### src/rtl/regfile_write_arbiter_pkg.sv
// Shared definitions for the register-bank write arbiter: default sizes,
// FSM state encoding and the one-hot decode helper.
package regfile_arb_pkg;

    localparam int NREQ_D      = 3;
    localparam int NREG_D      = 4;
    localparam int W_D         = 8;
    localparam int SELW_D      = 2;
    localparam int MAX_BURST_D = 4;

    typedef logic [0:0] state_t;

    localparam logic [0:0] ST_IDLE = 1'b0;
    localparam logic [0:0] ST_LOCK = 1'b1;

    function automatic logic [31:0] onehot(input int unsigned idx);
        onehot = 32'd1 << idx;
    endfunction

endpackage

### src/rtl/regfile_write_arbiter_if.sv
// Request/grant bundle between the write sources and the arbiter, plus the
// register-bank side (D bus, active-low enables) and status flags.
interface regfile_write_arbiter_if
    import regfile_arb_pkg::*;
#(
    parameter int NREQ = NREQ_D,
    parameter int NREG = NREG_D,
    parameter int W    = W_D,
    parameter int SELW = SELW_D
);
    logic [NREQ-1:0]      req;
    logic [NREQ-1:0]      req_lock;
    logic [NREQ*SELW-1:0] req_sel;
    logic [NREQ*W-1:0]    req_data;
    logic [NREQ-1:0]      ack;
    logic [NREG-1:0]      wr_en_n;
    logic [W-1:0]         wr_data;
    logic                 busy;
    logic                 err;

    modport master (
        output req, req_lock, req_sel, req_data,
        input  ack, wr_en_n, wr_data, busy, err
    );

    modport slave (
        input  req, req_lock, req_sel, req_data,
        output ack, wr_en_n, wr_data, busy, err
    );
endinterface

### src/rtl/regfile_write_arbiter_rr_pick.sv
// Combinational round-robin picker: first eligible index at or after rr,
// wrapping modulo NREQ.
module rr_pick #(
    parameter int NREQ = 3,
    parameter int IDXW = 2
) (
    input  logic [NREQ-1:0] eligible,
    input  logic [IDXW-1:0] rr,
    output logic [IDXW-1:0] winner,
    output logic            valid
);

    // Scan from the farthest offset back toward rr so the nearest eligible index wins
    always_comb begin
        winner = {IDXW{1'b0}};
        valid  = 1'b0;
        for (int k = NREQ - 1; k >= 0; k--) begin
            valid  = valid | eligible[(int'(rr) + k) % NREQ];
            winner = eligible[(int'(rr) + k) % NREQ] ? IDXW'((int'(rr) + k) % NREQ) : winner;
        end
    end

endmodule

### src/rtl/regfile_write_arbiter.sv
// Round-robin write arbiter for a 74377-style octal register bank, with
// bounded locked bursts. Every output is registered.
module regfile_write_arbiter
    import regfile_arb_pkg::*;
#(
    parameter int NREQ      = NREQ_D,
    parameter int NREG      = NREG_D,
    parameter int W         = W_D,
    parameter int SELW      = SELW_D,
    parameter int MAX_BURST = MAX_BURST_D
) (
    input  logic                  clk,
    input  logic                  rst_n,
    regfile_write_arbiter_if.slave bus
);

    localparam int IDXW = (NREQ > 1) ? $clog2(NREQ) : 1;
    localparam int CNTW = $clog2(MAX_BURST + 1);

    state_t            state_r, state_nxt_s;
    logic [IDXW-1:0]   owner_r, owner_nxt_s, rr_r, rr_nxt_s, pick_s, gidx_s;
    logic [CNTW-1:0]   cnt_r, cnt_nxt_s;
    logic [NREQ-1:0]   eligible_s, ack_r, ack_nxt_s;
    logic [NREG-1:0]   wr_en_n_r, wr_en_n_nxt_s;
    logic [W-1:0]      wr_data_r, wr_data_nxt_s, gdata_s;
    logic [SELW-1:0]   gsel_s;
    logic              pick_valid_s, lock_cont_s, grant_s, sel_ok_s;
    logic              busy_r, err_r, err_nxt_s;

    // A requester acked last cycle sits out one cycle unless it owns the lock
    always_comb begin
        eligible_s = {NREQ{1'b0}};
        for (int i = 0; i < NREQ; i++) begin
            eligible_s[i] = bus.req[i] & ~ack_r[i]
                          & ~((state_r == ST_LOCK) & (owner_r == IDXW'(i)));
        end
    end

    rr_pick #(.NREQ(NREQ), .IDXW(IDXW)) u_pick (
        .eligible (eligible_s),
        .rr       (rr_r),
        .winner   (pick_s),
        .valid    (pick_valid_s)
    );

    // Choose between continuing the locked burst and a fresh round-robin grant
    always_comb begin
        lock_cont_s = (state_r == ST_LOCK) && bus.req[owner_r] && bus.req_lock[owner_r]
                      && (cnt_r < CNTW'(MAX_BURST));
        grant_s     = lock_cont_s | pick_valid_s;
        gidx_s      = lock_cont_s ? owner_r : pick_s;
        gsel_s      = bus.req_sel[gidx_s*SELW +: SELW];
        gdata_s     = bus.req_data[gidx_s*W +: W];
        sel_ok_s    = (32'(gsel_s) < 32'(NREG));
    end

    // FSM, burst counter and round-robin pointer next state
    always_comb begin
        state_nxt_s = state_r;
        owner_nxt_s = owner_r;
        cnt_nxt_s   = cnt_r;
        rr_nxt_s    = rr_r;
        if (lock_cont_s) begin
            cnt_nxt_s = cnt_r + CNTW'(1);
        end else if (pick_valid_s) begin
            rr_nxt_s = (pick_s == IDXW'(NREQ - 1)) ? {IDXW{1'b0}} : pick_s + IDXW'(1);
            if (bus.req_lock[pick_s]) begin
                state_nxt_s = ST_LOCK;
                owner_nxt_s = pick_s;
                cnt_nxt_s   = CNTW'(1);
            end else begin
                state_nxt_s = ST_IDLE;
                cnt_nxt_s   = {CNTW{1'b0}};
            end
        end else begin
            state_nxt_s = ST_IDLE;
            cnt_nxt_s   = {CNTW{1'b0}};
        end
    end

    // Output next values; an out-of-range index still acks but enables nothing
    always_comb begin
        ack_nxt_s     = grant_s ? NREQ'(onehot(32'(gidx_s))) : {NREQ{1'b0}};
        wr_data_nxt_s = grant_s ? gdata_s : wr_data_r;
        wr_en_n_nxt_s = (grant_s && sel_ok_s) ? ~NREG'(onehot(32'(gsel_s))) : {NREG{1'b1}};
        err_nxt_s     = err_r | (grant_s & ~sel_ok_s);
    end

    // State and output registers; reset drops every enable immediately
    always_ff @(posedge clk or negedge rst_n) begin
        if (!rst_n) begin
            state_r   <= ST_IDLE;
            owner_r   <= {IDXW{1'b0}};
            cnt_r     <= {CNTW{1'b0}};
            rr_r      <= {IDXW{1'b0}};
            ack_r     <= {NREQ{1'b0}};
            wr_en_n_r <= {NREG{1'b1}};
            wr_data_r <= {W{1'b0}};
            busy_r    <= 1'b0;
            err_r     <= 1'b0;
        end else begin
            state_r   <= state_nxt_s;
            owner_r   <= owner_nxt_s;
            cnt_r     <= cnt_nxt_s;
            rr_r      <= rr_nxt_s;
            ack_r     <= ack_nxt_s;
            wr_en_n_r <= wr_en_n_nxt_s;
            wr_data_r <= wr_data_nxt_s;
            busy_r    <= (state_nxt_s == ST_LOCK);
            err_r     <= err_nxt_s;
        end
    end

    assign bus.ack     = ack_r;
    assign bus.wr_en_n = wr_en_n_r;
    assign bus.wr_data = wr_data_r;
    assign bus.busy    = busy_r;
    assign bus.err     = err_r;

endmodule
### src/flat_wrapper.sv
// flat-port wrapper written by rule: the top's interface ports become plain ports
module regfile_write_arbiter_flat import regfile_arb_pkg::*;
#(
    parameter int NREQ      = NREQ_D,
    parameter int NREG      = NREG_D,
    parameter int W         = W_D,
    parameter int SELW      = SELW_D,
    parameter int MAX_BURST = MAX_BURST_D
)
  (clk, rst_n, bus_req, bus_req_lock, bus_req_sel, bus_req_data, bus_ack, bus_wr_en_n, bus_wr_data, bus_busy, bus_err);
  regfile_write_arbiter_if #(.NREQ(NREQ), .NREG(NREG), .W(W), .SELW(SELW)) bus_i ();
  input  logic clk;
  input  logic rst_n;
  input wire logic [$bits(bus_i.req)-1:0] bus_req;
  input wire logic [$bits(bus_i.req_lock)-1:0] bus_req_lock;
  input wire logic [$bits(bus_i.req_sel)-1:0] bus_req_sel;
  input wire logic [$bits(bus_i.req_data)-1:0] bus_req_data;
  output wire logic [$bits(bus_i.ack)-1:0] bus_ack;
  output wire logic [$bits(bus_i.wr_en_n)-1:0] bus_wr_en_n;
  output wire logic [$bits(bus_i.wr_data)-1:0] bus_wr_data;
  output wire logic [$bits(bus_i.busy)-1:0] bus_busy;
  output wire logic [$bits(bus_i.err)-1:0] bus_err;
  assign bus_i.req = bus_req;
  assign bus_i.req_lock = bus_req_lock;
  assign bus_i.req_sel = bus_req_sel;
  assign bus_i.req_data = bus_req_data;
  assign bus_ack = bus_i.ack;
  assign bus_wr_en_n = bus_i.wr_en_n;
  assign bus_wr_data = bus_i.wr_data;
  assign bus_busy = bus_i.busy;
  assign bus_err = bus_i.err;
  regfile_write_arbiter #(.NREQ(NREQ), .NREG(NREG), .W(W), .SELW(SELW), .MAX_BURST(MAX_BURST)) u_core (.clk(clk), .rst_n(rst_n), .bus(bus_i));
endmodule
### config.mk
export PLATFORM = ihp-sg13g2
export DESIGN_NAME = regfile_write_arbiter_flat
export DESIGN_NICKNAME = d
export VERILOG_FILES = /design/src/rtl/regfile_write_arbiter_pkg.sv /design/src/rtl/regfile_write_arbiter_if.sv /design/src/rtl/regfile_write_arbiter_rr_pick.sv /design/src/rtl/regfile_write_arbiter.sv /design/src/flat_wrapper.sv
export SDC_FILE = /design/constraint.sdc
export NUM_CORES = 1
export LEC_CHECK = 0
export BUFFER_PORTS_ARGS = -buffer_cell sg13g2_buf_4
export CAP_MARGIN = 30
export CORE_MARGIN = 20
export CORE_UTILIZATION = 45
export CTS_CLUSTER_DIAMETER = 150
export DETAILED_ROUTE_END_ITERATION = 16
export GPL_TIMING_DRIVEN = 0
export PLACE_DENSITY = 0.73
export SLEW_MARGIN = 20
export SYNTH_ARGS = -nofsm -noshare
export SYNTH_HDL_FRONTEND = slang
export SYNTH_SLANG_ARGS = --single-unit
### constraint.sdc
create_clock -name clk -period 2 [get_ports clk]
set_clock_uncertainty 0.15 [all_clocks]
set_input_delay 0.2 -clock clk [delete_from_list [all_inputs] [get_ports clk]]
set_output_delay 0.2 -clock clk [all_outputs]
set_load 0.02 [all_outputs]
==> metrics.txt, run 1 <==
FF+latch count, synth=23; hold depth=3; starting density of the core=a little under half; synth cell count leaders=37 x inv_1, 23 x dfrbpq_1, 15 x nor2_1; Setup CP Type=flop to flop; area grow syn2layout=37.4%; ratio of cells with drive above 1 in the final layout=between 20% and 30%; Clk pin slew, worst setup/hold paths=roughly 0.050 ns; largest net degree at the start of global routing=9; post-synthesis cell type count=28; Critical Path AT=1.77 ns; Hold Crit Class=primary input to flop; most area-hungry cell type in the Yosys netlist=dfrbpq_1; WHS=0.0188 ns; dpl hpwl=4970 um; Post-CTS Hold Buffers=0; WP data required=1.90 ns; element type at the critical path end=flop; critical path buffer and inverter count=3; syn avg cell area=14.6 um2; vias in the first global route=between 1,500 and 2,000; Final setup viols=0; critical path's largest stage delay=0.24 ns; CP Cell Sequence=nand3b_1, nor3_2, a21oi_2, buf_1, mux2_1, buf_4, buf_1, a21oi_1, a221oi_1; PortBufs=53; clk root buf=buf_4; Largest delay share family, worst path=buffers and inverters; Power Density=607 nW/um2; Hold Violations, Final=0; crit-path most repeated cell=buf_1; IO Pins=55; max_cap viols=0; H-tree levels=2; Sum Neg Setup Slack=0 ns; Slowest-stage cell, CP=dfrbpq_1; Final WS setup=between 0.1 and 0.15 ns; Metal2 Usage GRT=between 10% and 20%; Metal3 Usage GRT=10.2%; clk buf depth=2; wire length per cell=~24 um; GPL Wtd Cong=0.572; dominant cells by area after synthesis=dfrbpq_1 44%, inv_1 7.8%, a221oi_1 7.3%, mux2_1 7.0%, o21ai_1 4.6%; Slew Limit Fails=0; status=finished clean; dpl ws=0.0388 ns; r2r setup slk=0.14 ns; TritonCTS buffer count=5; WHS Endpoint=u_core.bus.wr_data[5]; area of the mapped netlist=roughly 2600 um2; Synth Flop Type=dfrbpq_1; sequential fraction of the synthesis area=43.6%; vias per inst=5.79; Initial DRC Count=122; crit start category=flop; drt drc=0; most common cell in the synthesized netlist=inv_1; GR Util Metal4=0%; Pre-antenna DRT Iters=4; max-fanout violation count=0; VDD IR max=5580 uV; Congestion Overflow GR=0; Tot GR Track Use=6.40%; CTS sink count=23; YS warnings=1; Final Total Pwr=0.00216 W; Die Ht=116 um; Final #Nets=291; first-pass GRT wire length=9710 um; row count=19; drt total wl=roughly 6100 um; RR Startpoint=u_core.owner_r[1]; worst rel slew slack=87.5%; Worst-Skew Late Latency=0.20 ns; Fmax=536 MHz; slew at the pin closest to its max-slew limit=0.313 ns; Yosys top cell area share=43.6%; width of the die=about 120 um; final core occ=between 60% and 70%; initial antenna violation count=0; HP Start=bus_req_data[21]; DR vias=~1,500; Worst R2R End=u_core.bus.wr_data[7]; full die area=between 10,000 and 15,000 um2; gr busiest metal=Metal2; well tap count=0; Final period util=just over 90%; crit path time final=about 1.9 ns; Core Area=5410 um2; CTS tree=built; Mapped Cells=roughly 180; antenna diode count=0; antenna viol nets, final=0; CP Max Fanout=8; Worst R2R Path Depth=9; leak pwr=138 nW; Post-Syn Nets=215
-- power by group --
part	switching, W	internal, W
Sequential	0.0000987	0.000906
Combinational	0.000485	0.000473
Clock	0.000101	0.0000937
Total	0.000685	0.00147
-- per-layer routing --
layer   wire (um)  vias up  part of all wire, %
Metal5          0        -                    0
Metal4        253        0                  4.1
Metal3       2750       54                   45
Metal2       3140      643                   51
Metal1          -      763                    -
-- cell families (layout without fill, tap and decap cells) --
| kind of cell | count (synthesis) | after routing | share of synthesized area (%) |
|---|---|---|---|
| and+or+nand+nor | 55 | 55 | 18.9 |
| AOI/OAI and AO/OA | 44 | 44 | 18.9 |
| buffers and inverters | 43 | 118 | 10.7 |
| DFF | 23 | 23 | 43.6 |
| muxes | 10 | 10 | 7.01 |
| other | 1 | 1 | 0.281 |
| xor gates and xnor gates | 1 | 1 | 0.561 |
-- layout make-up --
cell class	count	area [um2]
clock buffers	5	72.6
clock inverters	1	5.44
plain buffers	6	76.2
flip-flops and latches	23	1130
repair buffers	69	887
inverters	37	201
fillers	288	1860
multi-input cells	110	1180
tie cells	1	7.26
-- metrics by stage --
| stage | cell area [um2] | cells |
|---|---|---|
| final | 3560 | 252 |
| after global routing | 3560 | 252 |
| after CTS | 3500 | 245 |
| after detailed placement | 3420 | 239 |
| after global placement | 3360 | 230 |
| after floorplan | 2590 | 177 |
-- tightest hold or removal path, cell delays in order --
cell and delay [ns]:
buf_4 0.06, inv_1 0.03, a221oi_1 0.05
-- placed cells by master, fill, tap and decap left out, drive strengths merged --
master / count
buf: 80
inv: 38
dfrbpq: 23
nor2: 15
a221oi: 13
o21ai: 13
a21oi: 12
nand2: 10
mux2: 10
nor3: 6
nor2b: 5
nand3b: 4
and2: 4
a22oi: 4
nand2b: 4
nand3: 3
a21o: 2
and3: 2
xnor2: 1
nand4: 1
or2: 1
tielo: 1
-- worst max path at each step --
stage                           start  cells after the start                     to  slack, ns
floorplan              u_core.state_r                      8  u_core.bus.wr_data[3]       0.41
global placement    u_core.owner_r[1]                      7  u_core.bus.wr_data[6]       0.32
detailed placement  u_core.owner_r[1]                      9  u_core.bus.wr_data[6]       0.04
CTS                 u_core.owner_r[1]                      9  u_core.bus.wr_data[6]       0.02
global route        u_core.owner_r[1]                      9  u_core.bus.wr_data[7]      -0.03
finish              u_core.owner_r[1]                      9  u_core.bus.wr_data[7]       0.14
-- sequential cells by signal, summed over array words and instances (netlist names) --
register,cells
u_core.bus.wr_data,8
u_core.bus.wr_en_n,4
u_core.bus.ack,3
u_core.state_r,1
u_core.cnt_r,3
u_core.rr_r,2
u_core.owner_r,2
-- what timing repair did --
action / 4_1_cts / 5_1_grt
resized for setup: 0 / 2
endpoints found under the setup margin: 0 / 11
setup buffers: 0 / 7
Note: power is estimated with default switching activity, not from simulation.
==> run 2, diff against run 1 <==
- clock period: 2 -> 2.2 ns (I/O delays scaled with it)
==> metrics.txt, run 2 (synthesized netlist as in run 1, its figures left out) <==
status=finished clean; Tot GR Track Use=6.40%; crit-path most repeated cell=buf_1; Pre-antenna DRT Iters=4; Power Density=about 560 nW/um2; drt total wl=6070 um; Final period util=91.1%; Metal2 Wirelength=3110 um; initial antenna violation count=0; element type at the critical path end=flop; largest net degree at the start of global routing=9; Post-CTS Hold Buffers=0; Congestion Overflow GR=0; CP Max Fanout=8; max-fanout violation count=0; TritonCTS buffer count=5; wire length per cell=24.8 um; Clk pin slew, worst setup/hold paths=0.05 ns; Slowest-stage cell, CP=nor3_2; VDD IR max=5090 uV; Largest delay share family, worst path=simple AND/OR/NAND/NOR gates; RSZ-0062 raised after global routing=no; Post-Place Cell Area=between 3000 and 4000 um2; starting density of the core=47.8%; final core occ=64.7%; vias per inst=5.87; post-CTS sizing=0; final instance area=3500 um2; Slew Limit Fails=0; Setup CP Type=flop to flop; first-pass GRT wire length=9710 um; commonest non-fill, non-tap cell in the layout=buf_4; postcts setup bufs=0; well tap count=0; IO Pins=55; Worst-Skew Late Latency=about 0.19 ns; WHS=0.0395 ns; Metal4 WL=slightly above 200 um; fill count=approximately 290; drt drc=0; WP data required=2.10 ns; ratio of cells with drive above 1 in the final layout=26.5%; row count=19; crit path time final=between 2 and 2.5 ns; DR vias=approximately 1,400; slew at the pin closest to its max-slew limit=0.318 ns; GPL Wtd Cong=0.572; vias in the first global route=1,534; Final #Nets=284; antenna diode count=0; area grow syn2layout=35.3%; critical path's largest stage delay=0.27 ns; Sum Neg Setup Slack=0 ns; Final Total Pwr=0.00195 W; full die area=13,400 um2; Fmax=499 MHz; max_cap viols=0; worst rel slew slack=87.3%; dpl hpwl=4970 um; multi-input logic area=1180 um2; Die Ht=116 um; Initial DRC Count=102; Largest register FFs=8; H-tree levels=2; width of the die=~120 um; CTS tree=built; CTS sink count=23; Final setup viols=0; Critical Path AT=about 1.9 ns; antenna viol nets, final=0; Core Area=roughly 5400 um2; clk root buf=buf_4; Hold Violations, Final=0; Seq. cell area=approximately 1100 um2; leak pwr=between 100 and 150 nW; routed wl Metal3=between 2000 and 3000 um; CP Cell Sequence=nand3b_1, nor3_2, a21oi_2, buf_1, mux2_1, buf_4, buf_1, a21oi_1, a221oi_1; clk buf depth=2; crit start category=flop; PortBufs=53; most frequent cells in the layout=60 x buf_4, 38 x inv_1, 23 x dfrbpq_1; r2r setup slk=0.20 ns; critical path buffer and inverter count=3; Hold Crit Class=primary input to flop
[run 2: worst paths after layout]
check                                  start                    end  depth (start not counted)
max                        u_core.owner_r[1]  u_core.bus.wr_data[1]                          9
min                         bus_req_data[21]  u_core.bus.wr_data[5]                          3
max reg2reg                u_core.owner_r[1]  u_core.bus.wr_data[1]                          9
min reg2reg                  u_core.cnt_r[1]        u_core.cnt_r[2]                          1
max in group asynchronous              rst_n      u_core.bus.ack[0]                          3
min in group asynchronous              rst_n      u_core.owner_r[1]                          2
[run 2: metrics by stage]
stage | setup WS, ns | instances
after CTS | 0.223 | 245
after global routing | 0.0295 | 245
after global placement | 0.517 | 230
after detailed placement | 0.239 | 239
after floorplan | 0.608 | 177
final | 0.196 | 245
[run 2: power breakdown]
part,total [W],internal (W),switching (W)
clock network,0.000176,0.0000851,0.0000906
registers,0.000914,0.000824,0.0000897
logic,0.000856,0.000419,0.000437
total,0.00195,0.00133,0.000617
[run 2: area by class of cell]
cell class | instances | share of cell area, %
Clock inverter | 1 | 0.156
Clock buffer | 5 | 2.07
Multi-Input combinational cell | 110 | 33.6
Tie cell | 1 | 0.207
Timing Repair Buffer | 62 | 23.8
Sequential cell | 23 | 32.2
Inverter | 37 | 5.75
Buffer | 6 | 2.18
[run 2: per-layer routing]
metal   global-route usage (%)  part of all wire [%]
Metal4                       0                   3.4
Metal2                    16.2                    51
Metal5                       0                     0
Metal3                    10.2                    45
[run 2: worst register-to-register path: stages (launching register included)]
cell and delay, ns:
dfrbpq_1 0.24, nand3b_1 0.23, nor3_2 0.27, a21oi_2 0.08, buf_1 0.16, mux2_1 0.22, buf_4 0.13, buf_1 0.18
a21oi_1 0.07, a221oi_1 0.13
==> run 3, diff against run 2 <==
- ABC_AREA: not set -> 1
- PLACE_DENSITY: 0.73 -> 0.75
- clock period: 2.2 -> 1.7 ns (I/O delays scaled with it)
==> metrics.txt, run 3 <==
Seq. cell area=1140 um2; IO Pins=55; Initial DRC Count=45; FF+latch count, synth=23; Fmax=634 MHz; synth cell count leaders=33 x nand3_1, 27 x nand2_1, 23 x dfrbpq_1; area grow syn2layout=43.4%; Core Area=5480 um2; vias in the first global route=between 1,500 and 2,000; starting density of the core=48.4%; worst rel slew slack=90.5%; Hold Crit Class=primary input to flop; fraction of synthesized area in multiplexers=0%; ratio of cells with drive above 1 in the final layout=36.5%; max-fanout violation count=0; post-synthesis cell type count=24; drt drc=0; element type at the critical path end=flop; CTS sink count=23; crit path time final=1.58 ns; full die area=13,600 um2; multi-input logic area=between 1000 and 1500 um2; Simple-Gate Fraction of Synth Area=40.3%; syn avg cell area=13.2 um2; first-pass GRT wire length=9540 um; area of the mapped netlist=2650 um2; WP data required=around 1.6 ns; DR vias=between 1,000 and 1,500; routed wl Metal3=2550 um; wire length per cell=22.0 um; TritonCTS buffer count=5; well tap count=0; Post-Place Cell Area=3490 um2; Setup CP Type=flop to flop; drt total wl=6280 um; initial antenna violation count=0; Clk pin slew, worst setup/hold paths=0.04 ns; width of the die=117 um; Congestion Overflow GR=0; row count=19; GPL Wtd Cong=around 0.53; Metal2 Wirelength=3640 um; clk buf depth=2; YS warnings=1; final instance area=3800 um2; most frequent cells in the layout=63 x buf_4, 33 x nand3_1, 25 x nand2_1; antenna diode count=0; Final #Nets=324; Metal4 WL=91 um; dominant cells by area after synthesis=dfrbpq_1 42%, nand3_1 11%, nand2b_1 7.5%, nand2_1 7.4%, a21oi_1 6.2%; Post-Syn Nets=239; slew at the pin closest to its max-slew limit=0.238 ns; sequential fraction of the synthesis area=a little over two fifths; H-tree levels=2; Hold Violations, Final=0; PortBufs=53; clk root buf=buf_4; Tot GR Track Use=6.30%; Mapped Cells=201; CP Max Fanout=5; most common cell in the synthesized netlist=nand3_1; status=finished clean; largest net degree at the start of global routing=9; antenna viol nets, final=0; dpl hpwl=between 4000 and 5000 um; Final setup viols=0; XOR/XNOR share of the synthesized area=0%; Synth Flop Type=dfrbpq_1; post-synthesis compound-gate area fraction=8.41%; CTS tree=built; Worst-Skew Late Latency=0.19 ns; Die Ht=roughly 120 um; main combinational cell family by area after synthesis=simple AND/OR/NAND/NOR gates; commonest non-fill, non-tap cell in the layout=buf_4; fill count=around 290; Critical Path AT=1.50 ns; crit start category=flop; vias per inst=around 5.2; most area-hungry cell type in the Yosys netlist=dfrbpq_1; Final period util=92.8%; Slew Limit Fails=0; max_cap viols=0; Yosys top cell area share=42.5%; Largest register FFs=8; Pre-antenna DRT Iters=4
==> run 3: changes by cell type after synthesis, moves of 5 or more <==
cell	before	now
inv_1	37	17
a221oi_1	13	0
nand2_2	0	5
o21ai_1	13	5
nor2_2	0	5
a21oi_1	11	18
nand2_1	10	27
nand3_1	3	33
nand2b_1	3	22
inv_2	0	5
mux2_1	10	0
==> run 3: kinds of logic after synthesis <==
| group | Yosys count |
|---|---|
| AO/OA/AOI/OAI | 24 |
| buffers and inverters | 30 |
| flip-flops | 23 |
| other | 1 |
| AND/OR/NAND/NOR | 123 |
==> run 3: metrics by stage <==
step | util (%) | setup TNS, ns | setup slack (ns) | hold WS (ns) | instances
after floorplan | - | 0 | 0.285 | 0.117 | 201
after global placement | 62.4 | 0 | 0.0487 | 0.128 | 254
after detailed placement | 63.6 | -1.21 | -0.149 | 0.128 | 263
after CTS | 65.5 | 0 | 0.0336 | 0.00687 | 270
after global routing | 69.4 | -0.0676 | -0.0232 | 0.0325 | 285
final | 69.4 | 0 | 0.122 | 0.0383 | 285
==> run 3: per-layer routing <==
layer   up-vias  global-route usage, %  share of wire, %
Metal1      831                      -                 -
Metal2      639                   16.7                58
Metal3       26                   9.42                41
Metal4        0                      0               1.4
Metal5        -                      0                 0
==> run 3: final timing paths <==
| path | start | end | slack, ns | cells after the start |
|---|---|---|---|---|
| setup / recovery | u_core.rr_r[0] | u_core.cnt_r[0] | 0.12 | 13 |
| hold / removal | bus_req_data[21] | u_core.bus.wr_data[5] | 0.04 | 3 |
| setup reg to reg | u_core.rr_r[0] | u_core.cnt_r[0] | 0.12 | 13 |
| hold reg to reg | u_core.cnt_r[1] | u_core.cnt_r[2] | 0.14 | 2 |
| max in group asynchronous | rst_n | u_core.cnt_r[2] | 0.50 | 4 |
| min in group asynchronous | rst_n | u_core.bus.wr_en_n[3] | 0.38 | 2 |
==> run 3: what timing repair did <==
action	4_1_cts	5_1_grt
gates resized for setup	8	16
pin swaps	0	7
endpoints found under the setup margin	11	15
setup buffers	1	15
hold buffers	0	1
hold endpoints to repair	0	1
==> run 3: cell type report <==
class / count / area share (%)
clock inverters: 1 / 0.143
flip-flops and latches: 23 / 29.9
inverters: 26 / 4.58
tie cells: 1 / 0.191
clock buffers: 5 / 1.91
repair buffers: 78 / 27.4
plain buffers: 4 / 1.43
multi-input cells: 147 / 34.5
==> run 3: worst max-delay path, stage by stage (launching register included) <==
cell	delay, ns
dfrbpq_2	0.21
inv_4	0.03
nor2_2	0.09
nand3_1	0.14
nand3_1	0.09
nand2_1	0.07
nand2_2	0.04
nand2_1	0.12
nor2_1	0.13
nand2b_1	0.09
nand3_1	0.06
buf_4	0.11
buf_4	0.09
o21ai_1	0.04
Power of run 3 is not shown: default switching activity piles up to over one toggle a cycle in this logic, so the estimate is an artifact.
